## src/rtl/multicycle_controller.sv

```systemverilog
// Multi-cycle RV32I(+M) control sequencer: owns the instruction register and steps each
// instruction through FETCH/DECODE/EXEC/MEM/WB with req/ready memory handshakes.
module multicycle_controller #(
    parameter bit HAS_M       = 1'b0,
    parameter int MUL_LATENCY = 3
) (
    input  logic        clk,
    input  logic        rst,
    input  logic [31:0] i_imem_rdata,
    input  logic        i_imem_ready,
    input  logic        i_dmem_ready,
    output logic        o_imem_req,
    output logic        o_dmem_req,
    output logic [31:0] o_instr,
    output logic [4:0]  o_alu_opt,
    output logic        o_alu_a_in,
    output logic [1:0]  o_alu_b_in,
    output logic        o_write_reg_enable,
    output logic [1:0]  o_write_ram_flag,
    output logic        o_load_ram_enable,
    output logic [2:0]  o_read_ram_flag,
    output logic [1:0]  o_pc_condition,
    output logic        o_pc_write,
    output logic        o_retire,
    output logic        o_illegal,
    output logic [2:0]  o_state
);

    typedef enum logic [2:0] {
        S_IDLE   = 3'd0,
        S_FETCH  = 3'd1,
        S_DECODE = 3'd2,
        S_EXEC   = 3'd3,
        S_MEM    = 3'd4,
        S_WB     = 3'd5,
        S_TRAP   = 3'd6
    } state_t;

    localparam logic [6:0] OPC_LUI    = 7'b0110111;
    localparam logic [6:0] OPC_AUIPC  = 7'b0010111;
    localparam logic [6:0] OPC_JAL    = 7'b1101111;
    localparam logic [6:0] OPC_JALR   = 7'b1100111;
    localparam logic [6:0] OPC_BRANCH = 7'b1100011;
    localparam logic [6:0] OPC_LOAD   = 7'b0000011;
    localparam logic [6:0] OPC_STORE  = 7'b0100011;
    localparam logic [6:0] OPC_OPIMM  = 7'b0010011;
    localparam logic [6:0] OPC_OP     = 7'b0110011;
    localparam logic [6:0] OPC_FENCE  = 7'b0001111;

    localparam logic [4:0] ALU_ADD  = 5'b00000;
    localparam logic [4:0] ALU_SUB  = 5'b00001;
    localparam logic [4:0] ALU_AND  = 5'b00010;
    localparam logic [4:0] ALU_OR   = 5'b00011;
    localparam logic [4:0] ALU_XOR  = 5'b00100;
    localparam logic [4:0] ALU_SLL  = 5'b00101;
    localparam logic [4:0] ALU_SLT  = 5'b00110;
    localparam logic [4:0] ALU_SLTU = 5'b00111;
    localparam logic [4:0] ALU_SRL  = 5'b01000;
    localparam logic [4:0] ALU_SRA  = 5'b01001;
    localparam logic [4:0] ALU_JALR = 5'b01010;
    localparam logic [4:0] ALU_BEQ  = 5'b01011;
    localparam logic [4:0] ALU_BNE  = 5'b01100;
    localparam logic [4:0] ALU_BLT  = 5'b01101;
    localparam logic [4:0] ALU_BGE  = 5'b01110;
    localparam logic [4:0] ALU_BLTU = 5'b01111;
    localparam logic [4:0] ALU_BGEU = 5'b10000;
    localparam logic [4:0] ALU_LUI  = 5'b10001;
    localparam logic [4:0] ALU_MUL  = 5'b10010;

    localparam logic [3:0] LAT_M1 = 4'(MUL_LATENCY - 1);

    state_t      r_state;
    logic [31:0] r_ir;
    logic        r_imem_req;
    logic        r_dmem_req;
    logic [4:0]  r_alu_opt;
    logic        r_alu_a_in;
    logic [1:0]  r_alu_b_in;
    logic        r_write_reg_enable;
    logic [1:0]  r_write_ram_flag;
    logic        r_load_ram_enable;
    logic [2:0]  r_read_ram_flag;
    logic [1:0]  r_pc_condition;
    logic        r_pc_write;
    logic        r_retire;
    logic        r_illegal;
    logic        r_wr_pend;
    logic [1:0]  r_wram_pend;
    logic        r_is_mem;
    logic [3:0]  r_cnt;

    logic [6:0]  w_opcode;
    logic [2:0]  w_f3;
    logic [6:0]  w_f7;
    logic        w_legal;
    logic [4:0]  w_opt;
    logic        w_a;
    logic [1:0]  w_b;
    logic        w_wr;
    logic [1:0]  w_wram;
    logic        w_lre;
    logic [2:0]  w_rflag;
    logic [1:0]  w_pcc;
    logic        w_mem;
    logic        w_mop;

    assign w_opcode = r_ir[6:0];
    assign w_f3     = r_ir[14:12];
    assign w_f7     = r_ir[31:25];

    // Decode of the latched IR; captured into the control registers on leaving DECODE.
    always_comb begin
        w_legal = 1'b1;
        w_opt   = ALU_ADD;
        w_a     = 1'b0;
        w_b     = 2'b00;
        w_wr    = 1'b0;
        w_wram  = 2'b00;
        w_lre   = 1'b0;
        w_rflag = 3'b000;
        w_pcc   = 2'b00;
        w_mem   = 1'b0;
        w_mop   = 1'b0;
        case (w_opcode)
            OPC_LUI: begin
                w_opt = ALU_LUI;
                w_b   = 2'b01;
                w_wr  = 1'b1;
            end
            OPC_AUIPC: begin
                w_a  = 1'b1;
                w_b  = 2'b01;
                w_wr = 1'b1;
            end
            OPC_JAL: begin
                w_a   = 1'b1;
                w_b   = 2'b11;
                w_wr  = 1'b1;
                w_pcc = 2'b10;
            end
            OPC_JALR: begin
                w_opt = ALU_JALR;
                w_b   = 2'b01;
                w_wr  = 1'b1;
                w_pcc = 2'b11;
            end
            OPC_BRANCH: begin
                w_pcc = 2'b01;
                case (w_f3)
                    3'b000:  w_opt = ALU_BEQ;
                    3'b001:  w_opt = ALU_BNE;
                    3'b100:  w_opt = ALU_BLT;
                    3'b101:  w_opt = ALU_BGE;
                    3'b110:  w_opt = ALU_BLTU;
                    3'b111:  w_opt = ALU_BGEU;
                    default: w_legal = 1'b0;
                endcase
            end
            OPC_LOAD: begin
                w_b   = 2'b01;
                w_wr  = 1'b1;
                w_lre = 1'b1;
                w_mem = 1'b1;
                case (w_f3)
                    3'b000:  w_rflag = 3'b111;
                    3'b001:  w_rflag = 3'b110;
                    3'b010:  w_rflag = 3'b001;
                    3'b100:  w_rflag = 3'b011;
                    3'b101:  w_rflag = 3'b010;
                    default: w_legal = 1'b0;
                endcase
            end
            OPC_STORE: begin
                w_b   = 2'b01;
                w_mem = 1'b1;
                case (w_f3)
                    3'b000:  w_wram = 2'b11;
                    3'b001:  w_wram = 2'b10;
                    3'b010:  w_wram = 2'b01;
                    default: w_legal = 1'b0;
                endcase
            end
            OPC_OPIMM: begin
                w_b  = 2'b01;
                w_wr = 1'b1;
                case (w_f3)
                    3'b000: w_opt = ALU_ADD;
                    3'b010: w_opt = ALU_SLT;
                    3'b011: w_opt = ALU_SLTU;
                    3'b100: w_opt = ALU_XOR;
                    3'b110: w_opt = ALU_OR;
                    3'b111: w_opt = ALU_AND;
                    3'b001: begin
                        w_opt = ALU_SLL;
                        if (w_f7 != 7'b0000000) w_legal = 1'b0;
                    end
                    default: begin
                        if (w_f7 == 7'b0000000)      w_opt = ALU_SRL;
                        else if (w_f7 == 7'b0100000) w_opt = ALU_SRA;
                        else                         w_legal = 1'b0;
                    end
                endcase
            end
            OPC_OP: begin
                w_wr = 1'b1;
                if (w_f7 == 7'b0000000) begin
                    case (w_f3)
                        3'b000:  w_opt = ALU_ADD;
                        3'b001:  w_opt = ALU_SLL;
                        3'b010:  w_opt = ALU_SLT;
                        3'b011:  w_opt = ALU_SLTU;
                        3'b100:  w_opt = ALU_XOR;
                        3'b101:  w_opt = ALU_SRL;
                        3'b110:  w_opt = ALU_OR;
                        default: w_opt = ALU_AND;
                    endcase
                end else if (w_f7 == 7'b0100000) begin
                    case (w_f3)
                        3'b000:  w_opt = ALU_SUB;
                        3'b101:  w_opt = ALU_SRA;
                        default: w_legal = 1'b0;
                    endcase
                end else if (HAS_M && w_f7 == 7'b0000001) begin
                    // M codes are contiguous from mul in func3 order.
                    w_opt = ALU_MUL + {2'b00, w_f3};
                    w_mop = 1'b1;
                end else begin
                    w_legal = 1'b0;
                end
            end
            OPC_FENCE: begin
                w_opt = ALU_ADD;
            end
            default: w_legal = 1'b0;
        endcase
    end

    always_ff @(posedge clk or posedge rst) begin
        if (rst) begin
            r_state            <= S_IDLE;
            r_ir               <= 32'd0;
            r_imem_req         <= 1'b0;
            r_dmem_req         <= 1'b0;
            r_alu_opt          <= 5'd0;
            r_alu_a_in         <= 1'b0;
            r_alu_b_in         <= 2'b00;
            r_write_reg_enable <= 1'b0;
            r_write_ram_flag   <= 2'b00;
            r_load_ram_enable  <= 1'b0;
            r_read_ram_flag    <= 3'b000;
            r_pc_condition     <= 2'b00;
            r_pc_write         <= 1'b0;
            r_retire           <= 1'b0;
            r_illegal          <= 1'b0;
            r_wr_pend          <= 1'b0;
            r_wram_pend        <= 2'b00;
            r_is_mem           <= 1'b0;
            r_cnt              <= 4'd0;
        end else begin
            case (r_state)
                S_IDLE: begin
                    r_state    <= S_FETCH;
                    r_imem_req <= 1'b1;
                end
                S_FETCH: begin
                    if (r_imem_req && i_imem_ready) begin
                        r_ir       <= i_imem_rdata;
                        r_imem_req <= 1'b0;
                        r_state    <= S_DECODE;
                    end
                end
                S_DECODE: begin
                    if (w_legal) begin
                        r_alu_opt         <= w_opt;
                        r_alu_a_in        <= w_a;
                        r_alu_b_in        <= w_b;
                        r_load_ram_enable <= w_lre;
                        r_read_ram_flag   <= w_rflag;
                        r_pc_condition    <= w_pcc;
                        r_wr_pend         <= w_wr;
                        r_wram_pend       <= w_wram;
                        r_is_mem          <= w_mem;
                        r_cnt             <= w_mop ? LAT_M1 : 4'd0;
                        r_state           <= S_EXEC;
                    end else begin
                        r_illegal <= 1'b1;
                        r_state   <= S_TRAP;
                    end
                end
                S_EXEC: begin
                    if (r_cnt != 4'd0) begin
                        r_cnt <= r_cnt - 4'd1;
                    end else if (r_is_mem) begin
                        r_dmem_req       <= 1'b1;
                        r_write_ram_flag <= r_wram_pend;
                        r_state          <= S_MEM;
                    end else begin
                        r_pc_write         <= 1'b1;
                        r_retire           <= 1'b1;
                        r_write_reg_enable <= r_wr_pend;
                        r_state            <= S_WB;
                    end
                end
                S_MEM: begin
                    if (r_dmem_req && i_dmem_ready) begin
                        r_dmem_req         <= 1'b0;
                        r_write_ram_flag   <= 2'b00;
                        r_pc_write         <= 1'b1;
                        r_retire           <= 1'b1;
                        r_write_reg_enable <= r_wr_pend;
                        r_state            <= S_WB;
                    end
                end
                S_WB: begin
                    r_pc_write         <= 1'b0;
                    r_retire           <= 1'b0;
                    r_write_reg_enable <= 1'b0;
                    r_imem_req         <= 1'b1;
                    r_state            <= S_FETCH;
                end
                S_TRAP: begin
                    r_state <= S_TRAP;
                end
                default: begin
                    r_state <= S_IDLE;
                end
            endcase
        end
    end

    assign o_imem_req         = r_imem_req;
    assign o_dmem_req         = r_dmem_req;
    assign o_instr            = r_ir;
    assign o_alu_opt          = r_alu_opt;
    assign o_alu_a_in         = r_alu_a_in;
    assign o_alu_b_in         = r_alu_b_in;
    assign o_write_reg_enable = r_write_reg_enable;
    assign o_write_ram_flag   = r_write_ram_flag;
    assign o_load_ram_enable  = r_load_ram_enable;
    assign o_read_ram_flag    = r_read_ram_flag;
    assign o_pc_condition     = r_pc_condition;
    assign o_pc_write         = r_pc_write;
    assign o_retire           = r_retire;
    assign o_illegal          = r_illegal;
    assign o_state            = r_state;

endmodule
```

## config.mk

```make
export PLATFORM = asap7
export DESIGN_NAME = multicycle_controller
export DESIGN_NICKNAME = d
export VERILOG_FILES = /design/src/rtl/multicycle_controller.sv
export SDC_FILE = /design/constraint.sdc
export NUM_CORES = 1
export LEC_CHECK = 0
export BUFFER_PORTS_ARGS = -buffer_cell BUFx2_ASAP7_75t_R
export CAP_MARGIN = 20
export CORE_ASPECT_RATIO = 0.5
export CORE_MARGIN = 1
export CORE_UTILIZATION = 44
export CORNER = TC
export DETAILED_ROUTE_END_ITERATION = 7
export PLACE_DENSITY_LB_ADDON = 0.05
export SETUP_SLACK_MARGIN = 10.0
export SYNTH_ARGS = -nofsm -noshare
export SYNTH_HDL_FRONTEND = slang
export SYNTH_SLANG_ARGS = --single-unit
```

## constraint.sdc

```tcl
# times in ps, capacitances in fF
create_clock -name clk -period 826 [get_ports clk]
set_clock_uncertainty 10 [all_clocks]
set_input_delay 0 -clock clk [delete_from_list [all_inputs] [get_ports clk]]
set_output_delay 0 -clock clk [all_outputs]
set_load 2 [all_outputs]
```

### After elaboration in Yosys (flattened, before gate mapping)

Index checks and enable logic that the tools add are counted.

* flip-flop bits (word level): 64
* input port bits: 36
* output and inout port bits: 57
* logic and storage cells: 138

* add/sub/neg operators: 1
* equal/unequal tests: 31
* muxes and demuxes: 57
* bitwise logic cells: 1
* reduce and logical (&&, ||, !) cells: 30

Operator list (number)
* $pmux 4 s7: 2
* $pmux 5 s6: 1
* $eq 7x6->1 const B: 4
* $pmux 5 s5: 1
* $mux 1: 24
* $eq 3x3->1 const B: 7
* $eq 7x7->1 const B: 3
* $mux 4: 5
* $pmux 3 s6: 1
* $reduce_or 6->1: 3
* $pmux 4 s2: 2
* $mux 3: 5
* $pmux 3 s5: 1
* $eq 7x5->1 const B: 2
* $ne 2x2->1 const B: 7
* $eq 3x2->1 const B: 4
* $pmux 2 s3: 2
* $reduce_or 5->1: 2
* $mux 2: 4
* $pmux 2 s2: 2
* $reduce_and 2->1: 4
* $reduce_and 4->1: 2
* $reduce_or 2->1: 4
* $eq 7x2->1 const B: 1
* other kinds (18): 27

### Logic depth before layout (Yosys ltp)

Gate-level depths: netlist of run 1.

* depth in word-level cells: 8
* gate-level depth with buffers: 9
* mapped depth without buffers: 6

### Worst setup path after synthesis of run 1

No wires, ideal clock.

* path type: flip-flop to flip-flop
* start: register r_ir[3], in the netlist o_instr[3]
* end: register r_alu_opt[0], in the netlist o_alu_opt[0]
* setup time: 27.9 ps
* data arrival time: 293.3 ps
* data required time: 788.1 ps
* slack: 494.9 ps
* stages on the path, launching flop included: 9
* path buffers: 2
* clock period less this slack: 331.1 ps
* cells stage by stage: DFFASRHQNx1 AND2x4 AND4x2 OA211x2 AOI221x1 AO21x1 BUFx6f BUFx12f AOI22x1

* longest elaborated chain between the ends: 4
* elaborated cells between the ends (all ways): 14
* classes of those cells: eq/ne (10); mux (2); reduce/logical (2)

Ends and longest elaborated chain
* from (decl): line 73 `logic [31:0] r_ir;`
* from (signal assigned): line 267 `r_ir <= i_imem_rdata;`
* $eq 7x7->1, or another cell as far along: line 124 `case (w_opcode)`
* $reduce_or 5->1 (no source line)
* $pmux 1 s6: line 124
* $reduce_and 2->1 (no source line)
* to (signal assigned): line 274 `r_alu_opt <= w_opt;`
* to (decl): line 76 `logic [4:0] r_alu_opt;`

Several ways; a longest one is shown, not always the timed one.
A chain may end at the register's enable or synchronous reset.

### Worst setup path in the final report of run 1

* start: register r_state[2], in the netlist o_state[2]
* end: register r_ir[20], in the netlist o_instr[20]

* longest elaborated chain between the ends: 2

Ends and longest elaborated chain
* from (decl): line 72 `state_t r_state;`
* from (signal assigned): line 240 `r_state <= S_IDLE;`
* from (signal assigned): line 262 `r_state <= S_FETCH;`
* from (signal assigned): line 269 `r_state <= S_DECODE;`
* $eq 3x1->1: line 260 `case (r_state)`
* $reduce_and 2->1 (no source line)

No other way between the ends.

==> results of run 1 <==
==> final cells by class <==
| type | instances | share of cell area |
|---|---|---|
| sequential | 64 | 0.3394 |
| multi-input combinational | 210 | 0.3072 |
| timing repair buffer | 222 | 0.2268 |
| inverter | 68 | 0.04283 |
| tie | 64 | 0.03916 |
| clock buffer | 13 | 0.02264 |
| tap | 54 | 0.02203 |
==> worst min-delay path, stage by stage <==
cell,delay (ps)
BUFx2,15
BUFx2,17
BUFx2,17
OA21x2,22
BUFx2,17
==> stage by stage <==
step / total power [mW] / hold slack [ps] / cell area (um2) / util / worst slack (ps)
2_1_floorplan: 0.3417 / 0.6733 / 54.06 / - / 494.9
3_3_place_gp: 0.3883 / 17.17 / 60.54 / 0.5453 / 398.2
3_5_place_dp: 0.3889 / 17.24 / 60.54 / 0.5453 / 392.1
4_1_cts: 0.4879 / -0.6592 / 70.47 / 0.6348 / 391.2
5_1_grt: 0.5089 / 0.1186 / 71.49 / 0.6439 / 368.4
6_report: 0.4898 / 1.401 / 71.49 / 0.6439 / 377.7
==> layout by cell type, fill, tap and decap left out, types with 7 or more instances in the layout <==
cell / count
INVx1: 62
NAND2x1: 45
OA21x2: 38
TIEHIx1: 64
AO21x1: 20
AOI22x1: 7
DFFASRHQNx1: 64
BUFx4: 9
OR3x1: 10
NOR2x1: 7
OA211x2: 8
BUFx2: 220
AND3x1: 14
==> logic make-up after synthesis <==
logic type / synth area share
and+or+nand+nor: 0.1961
AOI/OAI and AO/OA: 0.2256
buffers and inverters: 0.09832
DFF: 0.4729
xor gates and xnor gates: 0.006252
other: 0.0008525
==> where the power goes <==
group          switching [mW]  internal, mW
Clock                  0.0298        0.0356
Sequential             0.0461         0.133
Combinational           0.116         0.129
Total                   0.192         0.298
==> state kept, by name (all words and copies together), names as in the netlist, 2 cells and up <==
register / cells
o_alu_opt: 5
o_read_ram_flag: 3
o_instr: 32
o_alu_b_in: 2
r_wram_pend: 2
o_state: 3
o_write_ram_flag: 2
o_pc_condition: 2
r_cnt: 4
==> layer usage <==
metal	part of all wire	global-route usage
M7	0	0
M6	0	0
M5	0.034	0.02263
M4	0.11	0.04405
M3	0.46	0.1610
M2	0.40	0.2045
==> final timing paths <==
path	slack [ps]	end	start
worst max-delay path	378	o_instr[20]	o_state[2]
worst min-delay path	1	o_instr[5]	i_imem_rdata[5]
worst max register to register	378	o_instr[20]	o_state[2]
worst min register to register	46	o_write_ram_flag[1]	o_write_ram_flag[1]
max in group asynchronous	738	o_write_ram_flag[0]	rst
min in group asynchronous	10	o_instr[27]	rst
==> results.sh, run 1 <==
export IMPL_timing_max_transition_violations_final=0
export IMPL_cts_htree_levels=3
export IMPL_largest_buffer_count_on_any_clock_path=2
export IMPL_post_route_cells_drive_above_1_share=0.4852
export IMPL_routed_wirelength_um=1166
export IMPL_core_rowCount=27
export IMPL_setup_viol=0
export IMPL_wirelength_m2_um=461
export IMPL_groute_usage_overall=0.08810
export IMPL_grt_max_degree=65
export IMPL_start_kind="flip-flop"
export IMPL_worst_ir_drop_on_vdd_v=0.001822
export IMPL_ys_warn_count=1
export IMPL_clk_root_buffer_cell="BUFx4"
export IMPL_post_route_period_util=0.5427
export IMPL_clock_sink_count=64
export IMPL_largest_stage_delay_worst_path_ps=116
export IMPL_floorplan_core_area_um2=111.0
export IMPL_crit_path_top_delay_cell="OR5x1"
export IMPL_cp_data_arrival_time_ps=484
export IMPL_netlist_area_leader_share=0.4729
export IMPL_worst_ep_required_time_ps=861
export IMPL_drt_initial_drc_count=130
export IMPL_clk_latency_ps=62
export IMPL_p_per_area_nw_per_um2=6852
export IMPL_cell_area_after_technology_mapping_um2=51.31
export IMPL_status="completed"
export IMPL_drcViolationCount=0
export IMPL_cts_resized=0
export IMPL_worst_setup_hold_path_clk_slew_ps=19
export IMPL_tritoncts_clock_tree="built"
export IMPL_cts_hold_buffers_added=114
export IMPL_multi_input_gate_area_um2=21.96
export IMPL_async_flop_share=1.000
export IMPL_min_delay_path_depth=5
export IMPL_die_w_um=17.27
export IMPL_grt_pass1_wl_um=1891
export IMPL_worstMarginPinSlew_ps=215.1
export IMPL_fmax_mhz=2231
export IMPL_synth_seq_cells=64
export IMPL_hpwl_um=756.2
export IMPL_timing_hold_violations_final=0
export IMPL_slew_headroom=0.3278
export IMPL_seq_area_um2=24.26
export IMPL_synthDistinctLibCells=40
export IMPL_yosysTopAreaCell="DFFASRHQNx1"
export IMPL_starting_density_of_the_core=0.4622
export IMPL_cts_made_buffers=9
export IMPL_synthesis_instances=365
export IMPL_vias_per_cell=6.252
export IMPL_instances_no_fill=695
export IMPL_holdCritPathClass="primary input to flip-flop"
export IMPL_number_of_global_route_vias_before_repair=4026
export IMPL_diodes=0
export IMPL_grt_ovfl_total=0
export IMPL_worstSetupEndpointType="flip-flop"
export IMPL_gp_congestion=0.5565
export IMPL_drt_first_pass_iters=3
export IMPL_chipHeight_um=9.636
export IMPL_critPathTopFamily="simple AND/OR/NAND/NOR gates"
export IMPL_postCtsSetupBuffers=0
export IMPL_criticalPathCategory="flip-flop to flip-flop"
export IMPL_finalCriticalPeriod_ps=448.3
export IMPL_ys_seq_area_frac=0.4729
export IMPL_timing_critical_path_cells="INVx1, OR5x1, BUFx3, NAND2x1, OA21x2, BUFx2"
export IMPL_m4RoutedLength_um=130
export IMPL_setup_tns_final_ps=0
export IMPL_post_synth_cell_area_avg_um2=0.1406
export IMPL_grt_setup_unrepaired="false"
export IMPL_num_io_pins=93
export IMPL_die_area_um2=166.4
export IMPL_total_leakage_power_nw=52.93
export IMPL_ant_nets=0
export IMPL_nNetsFinal=675
export IMPL_timing_max_cap_violations=0
export IMPL_port_buffer_count=92
export IMPL_filler_cell_count=590
export IMPL_crit_cells=6
export IMPL_wire_per_inst_um=1.678
export IMPL_placed_cells_incl_taps=554
export IMPL_synth_ff_type="DFFASRHQNx1"
export IMPL_critical_path_n_buffers_inverters=3
export IMPL_vias=4345
export IMPL_area_overhead_of_the_layout_relative_to_synthesis_pct=39.33
export IMPL_critical_path_peak_fanout=48
export IMPL_count_leader_synth="DFFASRHQNx1"
export IMPL_rr_worst_depth=6
export IMPL_wl_m3_um=534
export IMPL_synth_top_cells_by_area="DFFASRHQNx1 47%, NAND2x1 7.7%, OA21x2 7.6%"
export IMPL_ys_top_cells_by_count="64 x DFFASRHQNx1, 63 x INVx1, 45 x NAND2x1"
Power figures use the tool's default switching activity.
==> run 2, diff against run 1 <==
==> constraint.sdc (replaced) <==
# times in ps, capacitances in fF
create_clock -name clk -period 430 [get_ports clk]
set_clock_uncertainty 10 [all_clocks]
set_input_delay 0 -clock clk [delete_from_list [all_inputs] [get_ports clk]]
set_output_delay 0 -clock clk [all_outputs]
set_load 2 [all_outputs]
==> run 2 against run 1 <==
Compared with the run above:
- via count grew 5.2%
- critical path depth grew 1
- sequential power grew 82%
- setup slack lost 340 ps
- critical path type unchanged
- critical endpoint is now o_pc_condition[1]
- largest power group unchanged
==> results.sh, run 2 (same netlist as run 1, synthesis figures left out) <==
export IMPL_status="completed"
export IMPL_critical_path_peak_fanout=11
export IMPL_reg2reg_setup_slack_ps=41
export IMPL_vias_per_cell=6.374
export IMPL_num_io_pins=93
export IMPL_worst_ir_drop_on_vdd_v=0.003371
export IMPL_critical_path_n_buffers_inverters=2
export IMPL_starting_density_of_the_core=0.4622
export IMPL_final_area_um2=73.28
export IMPL_placed_area_um2=61.47
export IMPL_slew_headroom=0.4922
export IMPL_min_to="o_state[0]"
export IMPL_vias=4570
export IMPL_post_route_period_util=0.9049
export IMPL_post_route_cells_drive_above_1_share=0.5023
export IMPL_hold_path_startpoint="i_dmem_ready"
export IMPL_timing_max_transition_violations_final=0
export IMPL_wire_per_inst_um=1.766
export IMPL_core_rowCount=27
export IMPL_chipHeight_um=9.636
export IMPL_drt_first_pass_iters=3
export IMPL_critPathTopFamily="compound AO/OA/AOI/OAI gates"
export IMPL_cts_resized=0
export IMPL_holdCritPathClass="primary input to flip-flop"
export IMPL_timing_max_cap_violations=0
export IMPL_cts_hold_buffers_added=117
export IMPL_timing_hold_violations_final=0
export IMPL_most_common_layout_cells="232 x BUFx2, 64 x DFFASRHQNx1, 64 x TIEHIx1"
export IMPL_multi_input_gate_area_um2=21.96
export IMPL_p_per_area_nw_per_um2=13260
export IMPL_rr_worst_depth=7
export IMPL_min_delay_path_depth=6
export IMPL_worstSetupEndpointType="flip-flop"
export IMPL_largest_reg_flops=32
export IMPL_drcViolationCount=0
export IMPL_largest_stage_delay_worst_path_ps=100
export IMPL_routed_wirelength_um=1266
export IMPL_instances_no_fill=717
export IMPL_most_frequent_standard_cell_in_the_layout_excluding_fill_and_tap_cells="BUFx2"
export IMPL_postCtsSetupBuffers=0
export IMPL_port_buffer_count=92
export IMPL_start_kind="flip-flop"
export IMPL_hold_slack_ps=3.782
export IMPL_cp_data_arrival_time_ps=424
export IMPL_hpwl_um=810.8
export IMPL_clk_latency_ps=63
export IMPL_worst_ep_required_time_ps=465
export IMPL_seq_area_um2=24.26
export IMPL_cts_made_buffers=9
export IMPL_filler_cell_count=559
export IMPL_diodes=0
export IMPL_gp_congestion=0.5428
export IMPL_die_area_um2=166.4
export IMPL_timing_critical_path_cells="INVx2, OA211x2, OA211x2, AOI221x1, AO21x1, BUFx3, AO22x2"
export IMPL_number_of_global_route_vias_before_repair=4120
export IMPL_fmax_mhz=2570
export IMPL_largest_buffer_count_on_any_clock_path=2
export IMPL_total_leakage_power_nw=55.31
export IMPL_grt_setup_unrepaired="false"
export IMPL_reg2reg_from="o_instr[14]"
export IMPL_nNetsFinal=694
export IMPL_crit_reg2reg_capture="o_pc_condition[1]"
export IMPL_setup_tns_final_ps=0
export IMPL_worst_setup_hold_path_clk_slew_ps=21
export IMPL_ant_nets=0
export IMPL_placed_cells_incl_taps=564
export IMPL_setup_viol=0
export IMPL_critical_path_top_cell_by_count="OA211x2"
export IMPL_drt_initial_drc_count=95
export IMPL_grt_max_degree=58
export IMPL_clock_sink_count=64
export IMPL_worstMarginPinSlew_ps=162.5
export IMPL_groute_usage_overall=0.09114
export IMPL_crit_path_top_delay_cell="DFFASRHQNx1"
export IMPL_grt_pass1_wl_um=1935
export IMPL_clk_root_buffer_cell="BUFx4"
export IMPL_cts_htree_levels=3
export IMPL_finalCriticalPeriod_ps=389.1
export IMPL_die_w_um=17.27
export IMPL_post_layout_total_power_mw=0.9717
export IMPL_tritoncts_clock_tree="built"
export IMPL_area_overhead_of_the_layout_relative_to_synthesis_pct=42.82
export IMPL_criticalPathCategory="flip-flop to flip-flop"
export IMPL_grt_ovfl_total=0
export IMPL_floorplan_core_area_um2=111.0
==> run 2: cell count changes in the layout (fill, tap and decap cells not counted), sizes merged <==
cell  previous run  this run
BUF            235       256
INV             68        69
==> run 2: metal layers <==
layer | global-route usage | up-vias | wire length (um)
M6 | 0 | 0 | 0
M4 | 0.04381 | 53 | 141
M5 | 0.02523 | 0 | 47
M3 | 0.1726 | 296 | 594
M2 | 0.2051 | 2478 | 483
M7 | 0 | - | 0
M1 | - | 1743 | -
==> run 2: stage by stage <==
| step | util | worst slack (ps) |
|---|---|---|
| 2_1_floorplan | - | 98.85 |
| 3_3_place_gp | 0.5537 | 50.95 |
| 3_5_place_dp | 0.5537 | 44.98 |
| 4_1_cts | 0.6470 | 42.06 |
| 5_1_grt | 0.6601 | 28.32 |
| 6_report | 0.6601 | 40.90 |
==> run 2: where the power goes <==
| group | switching (mW) | leakage, nW | total [mW] | internal (mW) |
|---|---|---|---|---|
| clock | 0.0617 | 2.28 | 0.136 | 0.0742 |
| sequential | 0.0711 | 11.0 | 0.326 | 0.254 |
| combinational | 0.249 | 42.0 | 0.510 | 0.261 |
| total | 0.381 | 55.3 | 0.972 | 0.590 |
==> run 2: worst min-delay path, cell delays in order <==
cell and delay [ps]:
BUFx2 15, BUFx2 17, BUFx2 18, NAND2x1 12
NAND2x1 9, AO21x1 20
==> run 2: area by class of cell <==
class	count	share of cell area
multi-input combinational	210	0.2996
clock buffer	15	0.02388
sequential	64	0.3311
tap	54	0.02149
timing repair buffer	241	0.2429
clock inverter	1	0.0009948
tie	64	0.03820
inverter	68	0.04178
==> run 2: worst max path at each step <==
stage | slack (ps) | depth (start not counted) | endpoint | from
2_1_floorplan | 99 | 8 | o_alu_opt[0] | o_instr[3]
3_3_place_gp | 51 | 7 | o_pc_condition[1] | o_instr[14]
3_5_place_dp | 45 | 7 | o_pc_condition[1] | o_instr[14]
4_1_cts | 42 | 7 | o_pc_condition[1] | o_instr[14]
5_1_grt | 28 | 7 | o_pc_condition[1] | o_instr[14]
6_report | 41 | 7 | o_pc_condition[1] | o_instr[14]
==> run 3, diff against run 2 <==
--- a/config.mk
+++ b/config.mk
@@ -9,7 +9,7 @@
 export CAP_MARGIN = 20
 export CORE_ASPECT_RATIO = 0.5
 export CORE_MARGIN = 1
-export CORE_UTILIZATION = 44
+export CORE_UTILIZATION = 45
 export CORNER = TC
 export DETAILED_ROUTE_END_ITERATION = 7
 export PLACE_DENSITY_LB_ADDON = 0.05
==> run 3 against run 2 <==
Compared with the run above:
- fmax decreased by 0.82%
- sequential power down 2%
- first-iteration DRC count shrank 1.1%
- register-to-register slack got worse by 3 ps
- clock power is 5% higher
- cell area is 0.20% lower
- sequential share of layout area rose by 0.066 points
- wire length down 7.0%
- setup slack worse by 3.2 ps
- cell count fell by 0.56%
- sequential cell count stayed put
==> results.sh, run 3 (same netlist as run 1, synthesis figures left out) <==
export IMPL_worstMarginPinSlew_ps=213.9
export IMPL_hpwl_um=785.8
export IMPL_cts_made_buffers=9
export IMPL_diodes=0
export IMPL_drt_first_pass_iters=4
export IMPL_port_buffer_count=92
export IMPL_grt_setup_unrepaired="false"
export IMPL_use_m4=0.04370
export IMPL_chipHeight_um=9.550
export IMPL_number_of_global_route_vias_before_repair=4148
export IMPL_area_overhead_of_the_layout_relative_to_synthesis_pct=42.54
export IMPL_timing_max_transition_violations_final=0
export IMPL_worst_ep_required_time_ps=464
export IMPL_vias=4449
export IMPL_gp_congestion=0.5572
export IMPL_grt_util_m3=0.1648
export IMPL_clk_latency_ps=62
export IMPL_p_per_area_nw_per_um2=13310
export IMPL_largest_stage_delay_worst_path_ps=91
export IMPL_finalCriticalPeriod_ps=392.3
export IMPL_num_io_pins=93
export IMPL_groute_layer_m2_usage=0.2123
export IMPL_tritoncts_clock_tree="built"
export IMPL_timing_max_cap_violations=0
export IMPL_floorplan_core_area_um2=109.8
export IMPL_hold_slack_ps=2.956
export IMPL_starting_density_of_the_core=0.4671
export IMPL_drt_initial_drc_count=94
export IMPL_vias_per_cell=6.240
export IMPL_crit_path_top_delay_cell="DFFASRHQNx1"
export IMPL_post_route_period_util=0.9124
export IMPL_nNetsFinal=690
export IMPL_cp_data_arrival_time_ps=426
export IMPL_grt_pass1_wl_um=1908
export IMPL_largest_reg_flops=32
export IMPL_grt_busiest_layer="M2"
export IMPL_timing_hold_violations_final=0
export IMPL_grt_ovfl_total=0
export IMPL_largest_buffer_count_on_any_clock_path=2
export IMPL_most_frequent_standard_cell_in_the_layout_excluding_fill_and_tap_cells="BUFx2"
export IMPL_worst_ir_drop_on_vdd_v=0.003075
export IMPL_wire_per_inst_um=1.652
export IMPL_die_w_um=17.10
export IMPL_worstSetupEndpointType="flip-flop"
export IMPL_status="completed"
export IMPL_most_common_layout_cells="226 x BUFx2, 64 x DFFASRHQNx1, 64 x TIEHIx1"
export IMPL_setup_viol=0
export IMPL_timing_critical_path_cells="BUFx3, AO21x1, AO32x1, AOI221x1, AO21x1, BUFx3, AO21x1"
export IMPL_slew_headroom=0.3315
export IMPL_groute_usage_overall=0.09010
export IMPL_critical_path_top_cell_by_count="AO21x1"
export IMPL_post_route_cells_drive_above_1_share=0.4992
export IMPL_fmax_mhz=2549
export IMPL_core_rowCount=27
export IMPL_clk_root_buffer_cell="BUFx4"
export IMPL_routed_wirelength_um=1178
export IMPL_clock_sink_count=64
export IMPL_start_kind="flip-flop"
export IMPL_cts_htree_levels=3
export IMPL_grt_max_degree=58
export IMPL_worst_setup_hold_path_clk_slew_ps=21
export IMPL_drcViolationCount=0
export IMPL_filler_cell_count=591
export IMPL_setup_tns_final_ps=0
export IMPL_critical_path_peak_fanout=13
export IMPL_die_area_um2=163.3
export IMPL_total_leakage_power_nw=55.17
export IMPL_criticalPathCategory="flip-flop to flip-flop"
export IMPL_holdCritPathClass="primary input to flip-flop"
export IMPL_ant_nets=0
[run 3: cell types whose count changed in the layout (fill, tap and decap cells not counted), sizes merged]
cell	previous run	this run
BUF	256	252
[run 3: path summary, 6_finish.rpt]
path	from	end	slack (ps)	depth (start not counted)
worst max-delay path	o_instr[13]	o_alu_b_in[1]	38	7
worst min-delay path	i_imem_rdata[3]	o_instr[3]	3	5
worst max register to register	o_instr[13]	o_alu_b_in[1]	38	7
worst min register to register	o_write_ram_flag[0]	o_write_ram_flag[0]	46	1
max in group asynchronous	rst	o_state[2]	293	5
min in group asynchronous	rst	o_instr[27]	4	4
[run 3: critical path: cells and delay by family (launching register included)]
family                 cells  cell delay (ps)
buffers and inverters      2               83
AOI/OAI and AO/OA          5              188
DFF                        1               91
[run 3: layout make-up]
cell class / instances / area (um2) / area share
multi-input cells: 210 / 21.96 / 0.3002
clock inverters: 1 / 0.07290 / 0.0009968
well taps: 54 / 1.575 / 0.02153
inverters: 68 / 3.062 / 0.04187
flip-flops and latches: 64 / 24.26 / 0.3317
clock buffers: 15 / 1.895 / 0.02592
tie cells: 64 / 2.799 / 0.03828
repair buffers: 237 / 17.51 / 0.2394
[run 3: timing repair]
action / in CTS / in global routing
hold buffers: 117 / 16
setup buffers: 0 / 0
resized for setup: 0 / 0
endpoints found under the hold margin: 82 / 16
[run 3: stage by stage]
| step | instance area, um2 | std cells | total power, mW | utilization | setup slack, ps |
|---|---|---|---|---|---|
| 4_1_cts | 71.97 | 697 | 0.9689 | 0.6553 | 38.69 |
| 5_1_grt | 73.13 | 713 | 1.012 | 0.6659 | 25.68 |
| 3_3_place_gp | 61.47 | 564 | 0.7606 | 0.5597 | 48.56 |
| 3_5_place_dp | 61.47 | 564 | 0.7622 | 0.5597 | 43.08 |
| 6_report | 73.13 | 713 | 0.9736 | 0.6659 | 37.69 |
| 2_1_floorplan | 54.06 | 428 | 0.6563 | - | 98.85 |
[run 3: metal layers]
metal,part of all wire,vias up,wire length (um)
M4,0.11,50,130
M7,0,-,0
M1,-,1735,-
M2,0.40,2380,473
M6,0,0,0
M3,0.45,284,534
M5,0.032,0,38
[run 3: power by group]
group / leakage [nW] / switching, mW / internal (mW)
registers: 11.0 / 0.0665 / 0.255
logic: 41.7 / 0.248 / 0.261
clock network: 2.48 / 0.0615 / 0.0812
